$ cat src/rtl/rob_commit_if.sv
// ROB dequeue handshake between the ROB FIFO head (master) and the commit stage (slave).
// rob_deq_valid  : head entry present
// rob_deq_data   : {complete, exc, has_dest, dest, result, pc}, MSB->LSB
// rob_deq_addr   : ROB id of the head entry
// rob_deq_ready  : commit stage pops the head this cycle (combinational)
interface rob_commit_if #(
    parameter int unsigned XLEN          = 32,
    parameter int unsigned ARF_ADDR_W    = 5,
    parameter int unsigned ROB_PTR_WIDTH = 3
);
    localparam int unsigned ENTRY_WIDTH = 3 + ARF_ADDR_W + 2 * XLEN;

    logic                     rob_deq_valid;
    logic [ENTRY_WIDTH-1:0]   rob_deq_data;
    logic [ROB_PTR_WIDTH-1:0] rob_deq_addr;
    logic                     rob_deq_ready;

    modport master (
        output rob_deq_valid,
        output rob_deq_data,
        output rob_deq_addr,
        input  rob_deq_ready
    );

    modport slave (
        input  rob_deq_valid,
        input  rob_deq_data,
        input  rob_deq_addr,
        output rob_deq_ready
    );
endinterface

$ cat src/rtl/rob_commit.sv
// In-order retirement stage below the ROB dequeue port. Pops a complete head,
// writes its result to the ARF and counts it; an excepting head raises a
// one-cycle flush to TRAP_VEC and blocks retirement for FLUSH_CYCLES cycles.
// Ports:
//   clk, rst_sH        : clock, synchronous active-high reset
//   rob_deq            : ROB head handshake (slave side, ready is combinational)
//   arf_we/waddr/wdata : registered ARF write port (x0 writes suppressed)
//   retire_valid/rob_id: registered retire pulse and retired ROB id
//   flush/epc/target   : registered one-cycle flush pulse, faulting PC, redirect PC
//   retired_count      : registered retired-instruction counter (wraps)
module rob_commit #(
    parameter int unsigned    XLEN          = 32,
    parameter int unsigned    ARF_ADDR_W    = 5,
    parameter int unsigned    ROB_PTR_WIDTH = 3,
    parameter int unsigned    FLUSH_CYCLES  = 4,
    parameter logic [XLEN-1:0] TRAP_VEC     = XLEN'(32'h0000_0100)
) (
    input  logic                     clk,
    input  logic                     rst_sH,
    rob_commit_if.slave              rob_deq,
    output logic                     arf_we,
    output logic [ARF_ADDR_W-1:0]    arf_waddr,
    output logic [XLEN-1:0]          arf_wdata,
    output logic                     retire_valid,
    output logic [ROB_PTR_WIDTH-1:0] retire_rob_id,
    output logic                     flush,
    output logic [XLEN-1:0]          flush_epc,
    output logic [XLEN-1:0]          flush_target,
    output logic [31:0]              retired_count
);
    localparam int unsigned ENTRY_WIDTH = 3 + ARF_ADDR_W + 2 * XLEN;
    localparam int unsigned RES_LSB     = XLEN;
    localparam int unsigned DEST_LSB    = 2 * XLEN;
    localparam int unsigned HD_BIT      = 2 * XLEN + ARF_ADDR_W;
    localparam int unsigned EXC_BIT     = HD_BIT + 1;
    localparam int unsigned CMP_BIT     = HD_BIT + 2;
    localparam int unsigned CNT_W       = $clog2(FLUSH_CYCLES + 1);

    typedef enum logic {
        ST_RUN   = 1'b0,
        ST_FLUSH = 1'b1
    } state_t;

    state_t                   state_q;
    logic [CNT_W-1:0]         drain_q;
    logic                     arf_we_q;
    logic [ARF_ADDR_W-1:0]    arf_waddr_q;
    logic [XLEN-1:0]          arf_wdata_q;
    logic                     retire_valid_q;
    logic [ROB_PTR_WIDTH-1:0] retire_rob_id_q;
    logic                     flush_q;
    logic [XLEN-1:0]          flush_epc_q;
    logic [XLEN-1:0]          flush_target_q;
    logic [31:0]              retired_count_q;

    // Head entry field decode
    logic [ENTRY_WIDTH-1:0]   ent_c;
    logic                     complete_c;
    logic                     exc_c;
    logic                     has_dest_c;
    logic [ARF_ADDR_W-1:0]    dest_c;
    logic [XLEN-1:0]          result_c;
    logic [XLEN-1:0]          pc_c;
    logic                     pop_c;

    assign ent_c      = rob_deq.rob_deq_data;
    assign complete_c = ent_c[CMP_BIT];
    assign exc_c      = ent_c[EXC_BIT];
    assign has_dest_c = ent_c[HD_BIT];
    assign dest_c     = ent_c[DEST_LSB +: ARF_ADDR_W];
    assign result_c   = ent_c[RES_LSB +: XLEN];
    assign pc_c       = ent_c[0 +: XLEN];

    // Pop only a complete head while not draining after a flush
    assign pop_c                 = (state_q == ST_RUN) && rob_deq.rob_deq_valid && complete_c;
    assign rob_deq.rob_deq_ready = pop_c;

    // Retire/flush FSM with registered outputs; pulses default low every cycle
    always_ff @(posedge clk) begin
        if (rst_sH) begin
            state_q         <= ST_RUN;
            drain_q         <= '0;
            arf_we_q        <= 1'b0;
            arf_waddr_q     <= '0;
            arf_wdata_q     <= '0;
            retire_valid_q  <= 1'b0;
            retire_rob_id_q <= '0;
            flush_q         <= 1'b0;
            flush_epc_q     <= '0;
            flush_target_q  <= '0;
            retired_count_q <= '0;
        end else begin
            arf_we_q       <= 1'b0;
            retire_valid_q <= 1'b0;
            flush_q        <= 1'b0;
            case (state_q)
                ST_RUN: begin
                    if (pop_c) begin
                        if (exc_c) begin
                            // Excepting head is consumed but neither written nor counted
                            flush_q        <= 1'b1;
                            flush_epc_q    <= pc_c;
                            flush_target_q <= TRAP_VEC;
                            state_q        <= ST_FLUSH;
                            drain_q        <= CNT_W'(FLUSH_CYCLES);
                        end else begin
                            retire_valid_q  <= 1'b1;
                            retire_rob_id_q <= rob_deq.rob_deq_addr;
                            arf_we_q        <= has_dest_c && (dest_c != '0);
                            arf_waddr_q     <= dest_c;
                            arf_wdata_q     <= result_c;
                            retired_count_q <= retired_count_q + 32'd1;
                        end
                    end
                end
                ST_FLUSH: begin
                    // Counter value 1 marks the last blocked cycle
                    if (drain_q == CNT_W'(1)) begin
                        state_q <= ST_RUN;
                        drain_q <= '0;
                    end else begin
                        drain_q <= drain_q - CNT_W'(1);
                    end
                end
                default: begin
                    state_q <= ST_RUN;
                    drain_q <= '0;
                end
            endcase
        end
    end

    assign arf_we        = arf_we_q;
    assign arf_waddr     = arf_waddr_q;
    assign arf_wdata     = arf_wdata_q;
    assign retire_valid  = retire_valid_q;
    assign retire_rob_id = retire_rob_id_q;
    assign flush         = flush_q;
    assign flush_epc     = flush_epc_q;
    assign flush_target  = flush_target_q;
    assign retired_count = retired_count_q;
endmodule

$ cat src/flat_wrapper.sv
// flat-port wrapper written by rule: the top's interface ports become plain ports
module rob_commit_flat 
#(
    parameter int unsigned    XLEN          = 32,
    parameter int unsigned    ARF_ADDR_W    = 5,
    parameter int unsigned    ROB_PTR_WIDTH = 3,
    parameter int unsigned    FLUSH_CYCLES  = 4,
    parameter logic [XLEN-1:0] TRAP_VEC     = XLEN'(32'h0000_0100)
)
  (clk, rst_sH, arf_we, arf_waddr, arf_wdata, retire_valid, retire_rob_id, flush, flush_epc, flush_target, retired_count, rob_deq_rob_deq_valid, rob_deq_rob_deq_data, rob_deq_rob_deq_addr, rob_deq_rob_deq_ready);
  rob_commit_if #(.XLEN(XLEN), .ARF_ADDR_W(ARF_ADDR_W), .ROB_PTR_WIDTH(ROB_PTR_WIDTH)) rob_deq_i ();
  input  logic clk;
  input  logic rst_sH;
  output logic arf_we;
  output logic [ARF_ADDR_W-1:0] arf_waddr;
  output logic [XLEN-1:0] arf_wdata;
  output logic retire_valid;
  output logic [ROB_PTR_WIDTH-1:0] retire_rob_id;
  output logic flush;
  output logic [XLEN-1:0] flush_epc;
  output logic [XLEN-1:0] flush_target;
  output logic [31:0] retired_count;
  input wire logic [$bits(rob_deq_i.rob_deq_valid)-1:0] rob_deq_rob_deq_valid;
  input wire logic [$bits(rob_deq_i.rob_deq_data)-1:0] rob_deq_rob_deq_data;
  input wire logic [$bits(rob_deq_i.rob_deq_addr)-1:0] rob_deq_rob_deq_addr;
  output wire logic [$bits(rob_deq_i.rob_deq_ready)-1:0] rob_deq_rob_deq_ready;
  assign rob_deq_i.rob_deq_valid = rob_deq_rob_deq_valid;
  assign rob_deq_i.rob_deq_data = rob_deq_rob_deq_data;
  assign rob_deq_i.rob_deq_addr = rob_deq_rob_deq_addr;
  assign rob_deq_rob_deq_ready = rob_deq_i.rob_deq_ready;
  rob_commit #(.XLEN(XLEN), .ARF_ADDR_W(ARF_ADDR_W), .ROB_PTR_WIDTH(ROB_PTR_WIDTH), .FLUSH_CYCLES(FLUSH_CYCLES), .TRAP_VEC(TRAP_VEC)) u_core (.clk(clk), .rst_sH(rst_sH), .rob_deq(rob_deq_i), .arf_we(arf_we), .arf_waddr(arf_waddr), .arf_wdata(arf_wdata), .retire_valid(retire_valid), .retire_rob_id(retire_rob_id), .flush(flush), .flush_epc(flush_epc), .flush_target(flush_target), .retired_count(retired_count));
endmodule
$ cat config.mk
export PLATFORM = ihp-sg13g2
export DESIGN_NAME = rob_commit_flat
export DESIGN_NICKNAME = d
export VERILOG_FILES = /design/src/rtl/rob_commit_if.sv /design/src/rtl/rob_commit.sv /design/src/flat_wrapper.sv
export SDC_FILE = /design/constraint.sdc
export NUM_CORES = 1
export LEC_CHECK = 0
export BUFFER_PORTS_ARGS = -buffer_cell sg13g2_buf_2
export CORE_ASPECT_RATIO = 1.75
export CORE_MARGIN = 20
export CORE_UTILIZATION = 50
export CTS_BUF_LIST = sg13g2_buf_16
export DETAILED_ROUTE_END_ITERATION = 8
export PLACE_DENSITY_LB_ADDON = 0.2
export RECOVER_POWER = 50
export SLEW_MARGIN = 20
export SYNTH_ARGS = -nofsm -noshare
export SYNTH_HDL_FRONTEND = slang
export SYNTH_SLANG_ARGS = --single-unit
$ cat constraint.sdc
create_clock -name clk -period 1.9 [get_ports clk]
set_clock_uncertainty 0.05 [all_clocks]
set_input_delay 0.38 -clock clk [delete_from_list [all_inputs] [get_ports clk]]
set_output_delay 0.38 -clock clk [all_outputs]
set_load 0.01 [all_outputs]
==> results of run 1 <==
## metrics by stage
step / power, uW / instance area (um^2) / setup slack, ps
2_1_floorplan: 3445 / 10160 / 352.1
3_3_place_gp: 3559 / 11750 / 224.7
3_5_place_dp: 3567 / 11750 / 172.2
4_1_cts: 5494 / 12520 / 379.3
5_1_grt: 5599 / 12320 / 212.0
6_report: 5453 / 12320 / 387.1
## kinds of logic after synthesis
kind of cell	Yosys count	share of synthesized area, %
compound gates	91	9.039
xor+xnor	27	4.291
buf+inv	68	5.304
flops	112	60.07
other cells	2	0.1589
simple gates	238	21.14
## power groups by stage
| stage | clock network [uW] | registers (uW) | logic (uW) |
|---|---|---|---|
| floorplan | 0 | 3320 | 125 |
| global placement | 0 | 3310 | 248 |
| detailed placement | 0 | 3310 | 254 |
| CTS | 1950 | 3290 | 256 |
| global route | 2030 | 3290 | 285 |
| finish | 1910 | 3290 | 252 |
## registers in the layout, indices dropped and copies added (netlist names)
name / flops
u_core.flush_target: 1
u_core.arf_waddr: 5
u_core.state_q: 1
u_core.retire_valid: 1
u_core.retire_rob_id: 3
u_core.flush_epc: 32
u_core.drain_q: 3
u_core.retired_count: 32
u_core.arf_wdata: 32
u_core.arf_we: 1
u_core.flush: 1
## layer usage
layer   vias up  part of all wire, %
Metal1     2339                    -
Metal2     1966                   54
Metal3      102                   43
Metal4        0                  2.9
Metal5        -                    0
## critical path: cells and delay by family, from the launching register on
family          cells  cell delay (ps)
buf+inv             1              210
flops               1              190
simple gates        4              850
compound gates      1               80
## Yosys cell counts
cell,count
a21oi_1,83
and2_1,4
and3_1,5
and4_1,3
buf_1,63
dfrbpq_1,112
inv_1,5
nand2_1,153
nand2b_1,3
nand3_1,11
nand3b_1,2
nand4_1,12
nor2_1,31
nor2b_1,1
nor3_1,2
nor4_1,1
nor4_2,1
o21ai_1,8
or2_1,2
or3_1,6
or4_1,1
tiehi,1
tielo,1
xnor2_1,7
xor2_1,20
## final cells by class
cell class / count / area [um^2]
tie: 143 / 1038
multi-input combinational: 356 / 3148
clock buffer: 17 / 771.1
inverter: 5 / 27.22
sequential: 112 / 5487
timing repair buffer: 235 / 1851
fill: 918 / 5372
## final timing paths
| kind | to | slack, ps |
|---|---|---|
| hold reg to reg | u_core.flush_target[8] | 240 |
| setup / recovery | u_core.retired_count[31] | 390 |
| setup reg to reg | u_core.retired_count[31] | 390 |
| hold / removal | u_core.flush_target[8] | 240 |
==> metrics.yaml, run 1 <==
status: "complete, but fails checks"
violations: "max-fanout violations"
grt_pass1_vias: 4495
syn_avg_cell_area_um2: 16.98
max_slew_margin_pct: 85.43
setup_violations: 0
final_util_pct: 69.64
htreeDepth: 4
placed_cells: 851
ant_nets: 0
whs_path_depth: 2
drt-initial-drc-count: 191
grt_max_degree: 17
worstPathCellList: "nand3b_1 > nor4_2 > buf_1 > nand2_1 > or3_1 > a21oi_1"
ir_drop_mv: 7.843
drv_fanout: 1
worstHoldStart: "u_core.flush_target[8]"
use_metal3_pct: 13.57
final_common_cell: "buf_1"
grt_util_metal2_pct: 24.59
max-cap-violations: 0
yosys_warnings: 1
slowest_delay_ps: 250
drc: 0
p_int_uw: 4652
holdWs_ps: 238.8
vias_per_cell: 5.077
core_area_mm2: 0.01769
tapCellCount: 0
power_frac_seq_pct: 60.3
place_congestion: 0.6036
use_metal4_pct: 0.1920
grt_busiest_layer: "Metal2"
period_share_pct: 79.62
yosysTopAreaCell: "dfrbpq_1"
start_util_pct: 51.62
ctsHoldBuffers: 0
clk_latency_ps: 210
nets: 948
dr_total_vias: 4407
crit_arrival_ps: 1540
wl_metal2_mm: 11.27
ys_ff_latch: 112
ff2ff_path_depth: 6
fin_tns_setup_ps: 0
worstHoldPathType: "flop to flop"
die_y_um: 218.8
grt_remaining_overflow: 0
p_per_area_mw_per_mm2: 442.6
crit_slowest_cell: "nand3b_1"
cts_resized: 0
period_minus_slack_ps: 1513
placementRows: 46
dieArea_mm2: 0.03111
p_sw_share_pct: 14.69
combPwrFrac_pct: 4.6
clock-root-buffer: "buf_16"
final_layout_size_suffix_gt1_share_pct: 11.29
worstSetupStartpoint: "u_core.state_q"
fmax_ghz: 0.6610
cts_tree: "built"
avgRoutedWirePerCell_um: 24.18
antenna_found_initial: 0
clk_pin_slew_ps: 20
leakage_uw: 0.3855
final_cell_mix: "155 x buf_1, 153 x nand2_1, 112 x dfrbpq_1, 112 x tiehi, 83 x a21oi_1"
grtUsageTotal_pct: 9.288
finalWirelength_mm: 20.99
post-cts-setup-buffers: 0
hold_viol: 0
cts.sinks: 112
synth_cell_types: 25
diodes: 0
switching_power_uw: 801.0
rsz0062_at_grt: "no"
wl_metal4_um: 604
io_buffers: 186
netlist_area_mm2: 0.009134
io_pins: 218
synth-seq-area-share_pct: 60.07
end_kind: "flop"
cts_made_buffers: 17
grt_pass1_wl_mm: 31.90
path_max_fanout: 8
cts_buffer_depth: 2
syn2layout_area_growth_pct: 34.90
maxSlewViolCount: 0
cp-start-kind: "flop"
crit_required_ps: 1930
postSynthCellCount: 538
pwr-share-clk_pct: 35.1
worstSetupPathType: "flop to flop"
fp.dieW_um: 142.2
wl_metal3_mm: 9.110
yosysTopAreaCellShare_pct: 60.07
instances_no_fill: 868
tightestPinTransition_ps: 365.3
firstDrtPassIters: 4
worstReg2RegStart: "u_core.state_q"
hpwlAfterDp_mm: 17.67
yosys-top-cells-area: "dfrbpq_1 60%, nand2_1 12%, a21oi_1 8.2%, buf_1 5.0%, xor2_1 3.2%"
Note: power is estimated with default switching activity, not from simulation.
==> run 2, diff against run 1 <==
--- a/config.mk
+++ b/config.mk
@@ -5,6 +5,7 @@
 export SDC_FILE = /design/constraint.sdc
 export NUM_CORES = 1
 export LEC_CHECK = 0
+export ABC_AREA = 1
 export BUFFER_PORTS_ARGS = -buffer_cell sg13g2_buf_2
 export CORE_ASPECT_RATIO = 1.75
 export CORE_MARGIN = 20
==> constraint.sdc (replaced) <==
create_clock -name clk -period 1.6 [get_ports clk]
set_clock_uncertainty 0.05 [all_clocks]
set_input_delay 0.32 -clock clk [delete_from_list [all_inputs] [get_ports clk]]
set_output_delay 0.32 -clock clk [all_outputs]
set_load 0.01 [all_outputs]
==> run 2 against run 1 <==
The run ends with max-fanout violations, negative setup slack unresolved. Sequential cell count stayed put. Critical path depth grew 10. First-iteration DRC count up 30%. Design area up 10%. Fmax shrank 40%. Largest cell class unchanged.
==> metrics.yaml, run 2 <==
worstSetupPathType: "flop to flop"
end_kind: "flop"
instances_no_fill: 1015  # +17%
nets: 1080  # +14%
p_total_uw: 6717  # +23%
max-cap-violations: 0  # unchanged
ir_drop_mv: 4.913  # -37%
vias_per_cell: 4.997  # -1.6%
crit_slowest_cell: "nand4_1"
tightestPinTransition_ps: 247.0  # -118.3 ps
fp.dieW_um: 141.5  # -0.47%
critPathBufInv: 1  # unchanged
synth_flop_cell: "dfrbpq_1"
cts_buffer_depth: 2  # unchanged
clk_pin_slew_ps: 30  # about the same
ant_nets: 0  # unchanged
yosysTopAreaCellShare_pct: 60.86  # +0.79 points
postSynthCellCount: 560  # +4.1%
maxSlewViolCount: 0  # unchanged
dr_total_vias: 5072  # +15%
ys_ff_latch: 112  # unchanged
worstHoldPathType: "input pin to flop"
hpwlAfterDp_mm: 17.80  # +0.74%
place_congestion: 0.5979  # -0.94%
start_util_pct: 51.20  # -0.43 points
synth_most_common_cell: "dfrbpq_1"
netlist_area_mm2: 0.009016  # -1.3%
io_buffers: 186  # unchanged
final_layout_size_suffix_gt1_share_pct: 21.48  # +10 points
period_share_pct: 158.4  # +79 points
drv_fanout: 1  # unchanged
synthTopCellsByCount: "112 x dfrbpq_1, 105 x inv_1, 80 x a21oi_1, 74 x o21ai_1, 60 x buf_1"
reg2reg_setup_slack_ps: -930  # -1320 ps
status: "complete, but fails checks"
crit_required_ps: 1660  # -270 ps
clock-root-buffer: "buf_16"
worstPathCellList: "nand2_2 > nor3_2 > nand4_1 > nor3_2 > nand4_1 > nor3_1 > nand4_1 > nor3_2 > nand4_1 > nor3_2 > nand4_1 > nor3_2 > buf_2 > nand4_1 > nand2_1 > nor2b_1"
slowest_delay_ps: 270  # +20 ps
io_pins: 218  # unchanged
period_minus_slack_ps: 2535  # +1022 ps
hold_viol: 0  # unchanged
max_slew_margin_pct: 90.15  # +4.7 points
drc: 0  # unchanged
leakage_uw: 0.3398  # -12%
cp-start-kind: "flop"
grt_pass1_vias: 5078  # +13%
yosysTopAreaCell: "dfrbpq_1"
grt_remaining_overflow: 0  # unchanged
setup_violations: 21  # +21
p_per_area_mw_per_mm2: 493.4  # +11%
drt-initial-drc-count: 248  # +30%
final_cell_mix: "211 x buf_1, 118 x buf_2, 112 x inv_1, 112 x tiehi, 108 x dfrbpq_1"
die_y_um: 217.6  # -0.53%
synth-seq-area-share_pct: 60.86  # +0.79 points
synth_cell_types: 20  # -20%
cpMostUsedCell: "nand4_1"
antenna_found_initial: 0  # unchanged
path_delay_family: "simple AND/OR/NAND/NOR gates"
final_area_mm2: 0.01362  # +10%
grt_max_degree: 17  # unchanged
clk_latency_ps: 220  # about the same
core_area_mm2: 0.01761  # -0.47%
syn2layout_area_growth_pct: 51.02
fmax_ghz: 0.3945  # -40%
dieArea_mm2: 0.03080  # -1.0%
ctsHoldBuffers: 0  # unchanged
yosys-top-cells-area: "dfrbpq_1 61%, a21oi_1 8.0%, o21ai_1 7.4%, inv_1 6.3%, buf_1 4.8%"
final_common_cell: "buf_1"
firstDrtPassIters: 4  # unchanged
setup_slack_ps: -934.7  # -1322 ps
diodes: 0  # unchanged
tapCellCount: 0  # unchanged
violations: "max-fanout violations, negative setup slack"
htreeDepth: 4  # unchanged
syn_avg_cell_area_um2: 16.10  # -5.2%
finalWirelength_mm: 24.27  # +16%
path_max_fanout: 3  # -5
avgRoutedWirePerCell_um: 23.91  # -1.1%
cts_tree: "built"
rsz0062_at_grt: "yes"
postPlaceCellArea_mm2: 0.01207  # +2.7%
crit_arrival_ps: 2590  # +1050 ps
yosys_warnings: 1  # unchanged
cts_made_buffers: 17  # unchanged
placed_cells: 923  # +8.5%
placementRows: 46  # unchanged
grtUsageTotal_pct: 10.34  # +1.1 points
cts.sinks: 112  # unchanged
grt_pass1_wl_mm: 35.38  # +11%
==> run 2: changes by cell type in the layout (fill, tap and decap cells not counted), moves of 7 or more <==
cell / before / now
inv_1: 5 / 112
inv_2: 0 / 7
nand2_1: 153 / 10
buf_2: 80 / 118
xor2_1: 20 / 0
nor3_1: 2 / 16
nor3_2: 0 / 26
buf_8: 0 / 7
xnor2_1: 7 / 0
buf_1: 155 / 211
o21ai_1: 8 / 74
nor2_2: 0 / 18
nand2_2: 0 / 8
nor2_1: 31 / 22
==> run 2: kinds of logic after synthesis <==
group,count (synthesis),share of synthesized area (%)
AO/OA/AOI/OAI,155,15.64
buffers and inverters,165,11.17
flip-flops,112,60.86
other,2,0.1610
AND/OR/NAND/NOR,126,12.18
==> run 2: timing repair <==
item | CTS | global route
setup buffers | 74 | 48
pin swaps | 12 | 23
setup endpoints to repair | 35 | 33
resized for setup | 39 | 56
endpoints found under the hold margin | 0 | 0
==> run 2: routing by layer <==
| metal | global-route usage [%] | share of wire (%) | wire length, um | vias up |
|---|---|---|---|---|
| Metal5 | 0 | 0 | 0 | - |
| Metal4 | 0.5804 | 6.8 | 1641 | 0 |
| Metal3 | 15.57 | 42 | 10160 | 205 |
| Metal2 | 26.46 | 51 | 12470 | 2238 |
| Metal1 | - | - | - | 2629 |
==> run 2: stage by stage <==
stage          setup TNS, ps  hold slack, ps  worst slack (ps)  util (%)
2_1_floorplan          -5400           240.6            -700.8         -
3_3_place_gp          -15530           224.1            -745.9     68.53
3_5_place_dp          -18610           229.3            -811.3     68.53
4_1_cts                -9830           199.4            -620.8     76.97
5_1_grt               -16030           187.8             -1119     77.31
6_report              -12360           213.9            -934.7     77.31
==> run 2: report_power, final <==
| group | total (uW) | internal (uW) | switching (uW) |
|---|---|---|---|
| Combinational | 384 | 145 | 239 |
| Sequential | 3960 | 3920 | 33.4 |
| Clock | 2380 | 1560 | 815 |
==> run 2: area by class of cell <==
type	count	area (um^2)
sequential	112	5494
fill	767	3995
timing repair buffer	342	2854
multi-input combinational	281	2780
tie	143	1038
clock buffer	17	771.1
inverter	105	596.9
clock inverter	15	81.65
==> run 2: final timing paths <==
check	depth (start not counted)	from	end
worst max-delay path	16	u_core.retired_count[1]	u_core.retired_count[31]
worst min-delay path	3	rob_deq_rob_deq_data[51]	u_core.arf_wdata[19]
worst max register to register	16	u_core.retired_count[1]	u_core.retired_count[31]
worst min register to register	2	u_core.flush_epc[11]	u_core.flush_epc[11]
==> run 2: worst register-to-register path, stage delays in order, from the launching register on <==
cell	delay (ps)
dfrbpq_2	190
nand2_2	70
nor3_2	110
nand4_1	180
nor3_2	110
nand4_1	110
nor3_1	120
nand4_1	180
nor3_2	160
nand4_1	280
nor3_2	180
nand4_1	180
nor3_2	170
buf_2	140
nand4_1	100
nand2_1	50
nor2b_1	30
==> run 3, diff against run 2 <==
--- a/config.mk
+++ b/config.mk
@@ -5,7 +5,6 @@
 export SDC_FILE = /design/constraint.sdc
 export NUM_CORES = 1
 export LEC_CHECK = 0
-export ABC_AREA = 1
 export BUFFER_PORTS_ARGS = -buffer_cell sg13g2_buf_2
 export CORE_ASPECT_RATIO = 1.75
 export CORE_MARGIN = 20
==> run 3 against run 2 <==
The run ends with max-fanout violations unresolved. Fmax is 74% higher. Global-route usage is 0.95 points lower. Sequential power decreased by 2%. Power decreased by 3.4%. Hold slack better by 4.9 ps. Register-to-register slack improved by 1100 ps. Via count decreased by 14%. Sequential cell count did not move. Sequential share of layout area rose by 3.7 points. Non-clock buffer count fell by 93. Design area down 8.6%.
==> metrics.yaml, run 3 (synthesis results as in run 1) <==
wl_metal4_um: 352  # -79%
final_cell_mix: "162 x buf_1, 153 x nand2_1, 112 x dfrbpq_1, 112 x tiehi, 86 x buf_2"
fin_tns_setup_ps: 0  # +12360 ps
hpwlAfterDp_mm: 18.02  # +1.2%
crit_path_end: "u_core.retired_count[13]"
regToRegEndpoint: "u_core.retired_count[13]"
drv_fanout: 1  # unchanged
rsz0062_at_grt: "no"
cts.sinks: 112  # unchanged
firstDrtPassIters: 4  # unchanged
worstHoldPathType: "input pin to flop"
cts_buffer_depth: 2  # unchanged
reg2reg_setup_slack_ps: 150  # +1080 ps
worstSetupStartpoint: "u_core.retired_count[0]"
dr_total_vias: 4357  # -14%
final_common_cell: "buf_1"
grt_max_degree: 17  # unchanged
syn2layout_area_growth_pct: 36.21
io_buffers: 186  # unchanged
path_max_fanout: 6  # +3
clock-root-buffer: "buf_16"
drt-initial-drc-count: 170  # -31%
grt_remaining_overflow: 0  # unchanged
final_layout_size_suffix_gt1_share_pct: 11.90  # -9.6 points
max-cap-violations: 0  # unchanged
place_congestion: 0.5959  # -0.33%
grtUsageTotal_pct: 9.392  # -0.95 points
grt_pass1_wl_mm: 32.03  # -9.5%
dieArea_mm2: 0.03111  # +1.0%
end_kind: "flop"
final_util_pct: 70.31  # -7.0 points
antenna_found_initial: 0  # unchanged
fmax_ghz: 0.6884  # +74%
worstReg2RegStart: "u_core.retired_count[0]"
start_util_pct: 51.62  # +0.43 points
ff2ff_path_depth: 8  # -8
period_share_pct: 90.79  # -68 points
tapCellCount: 0  # unchanged
tightestPinTransition_ps: 230.8  # -16.21 ps
ir_drop_mv: 7.349  # +50%
wl_metal2_mm: 11.98  # -3.9%
vias_per_cell: 4.940  # -1.1%
clk_latency_ps: 210  # about the same
p_per_area_mw_per_mm2: 521.5  # +5.7%
clk_pin_slew_ps: 30  # about the same
wl_metal3_mm: 8.961  # -12%
violations: "max-fanout violations"
maxSlewViolCount: 0  # unchanged
max_slew_margin_pct: 90.80  # +0.65 points
grt_pass1_vias: 4475  # -12%
status: "complete, but fails checks"
crit_required_ps: 1640  # -20 ps
core_area_mm2: 0.01769  # +0.47%
htreeDepth: 4  # unchanged
die_y_um: 218.8  # +0.53%
nets: 962  # -11%
cts_made_buffers: 17  # unchanged
ant_nets: 0  # unchanged
io_pins: 218  # unchanged
leakage_uw: 0.3810  # +12%
diodes: 0  # unchanged
top_layer: "Metal4"
avgRoutedWirePerCell_um: 24.14  # +0.95%
fp.dieW_um: 142.2  # +0.47%
setup_violations: 0  # -100%
cts_tree: "built"
worstSetupPathType: "flop to flop"
hold_viol: 0  # unchanged
cp-start-kind: "flop"
crit_arrival_ps: 1490  # -1100 ps
cts_resized: 0  # -100%
placementRows: 46  # unchanged
period_minus_slack_ps: 1453  # -1082 ps
drc: 0  # unchanged
finalWirelength_mm: 21.29  # -12%
[run 3: per-stage QoR]
stage / worst slack, ps / instance area (um^2) / hold slack [ps] / std cells / total power (uW)
finish: 147.3 / 12440 / 218.9 / 882 / 6488
global route: 48.68 / 12440 / 197.3 / 882 / 6665
CTS: 79.02 / 12620 / 199.4 / 880 / 6533
detailed placement: 26.24 / 11850 / 236.6 / 863 / 4242
global placement: 54.40 / 11850 / 234.3 / 863 / 4232
floorplan: 112.1 / 10160 / 238.5 / 679 / 4091
[run 3: worst min-delay path by stage]
| stage | from | end | slack, ps | cells after the start |
|---|---|---|---|---|
| 2_1_floorplan | u_core.drain_q[1] | u_core.drain_q[1] | 240 | 2 |
| 3_3_place_gp | u_core.flush_epc[18] | u_core.flush_epc[18] | 230 | 2 |
| 3_5_place_dp | u_core.flush_epc[1] | u_core.flush_epc[1] | 240 | 2 |
| 4_1_cts | rob_deq_rob_deq_data[69] | u_core.arf_we | 200 | 3 |
| 5_1_grt | rob_deq_rob_deq_data[26] | u_core.flush_epc[26] | 200 | 3 |
| 6_report | rob_deq_rob_deq_data[69] | u_core.arf_we | 220 | 3 |
[run 3: routing by layer]
metal	vias to the layer above	track usage (%)
Metal1	2374	-
Metal2	1915	25.21
Metal3	68	13.61
Metal4	0	0
Metal5	-	0
[run 3: repair_timing]
action                     4_1_cts  5_1_grt
hold buffers                     0        0
setup buffers                    0        2
setup endpoints to repair        0        5
[run 3: power by group]
group / total (uW) / internal (uW) / switching (uW)
Combinational: 304 / 113 / 190
Sequential: 3900 / 3880 / 21.5
Clock: 2280 / 1530 / 748
[run 3: final cells by class]
cell class,count,area [um^2]
repair buffers,249,1970
flip-flops and latches,112,5487
tie cells,143,1038
clock buffers,17,771.1
fillers,916,5253
multi-input cells,356,3148
inverters,5,27.22
[run 3: worst max-delay path, cell delays in order, from the launching register on]
cell and delay, ps:
dfrbpq_1 230, nand3_1 240, nor4_2 170, buf_2 140, buf_2 90, buf_2 110
nand4_1 130, xor2_1 120, nor2_1 60
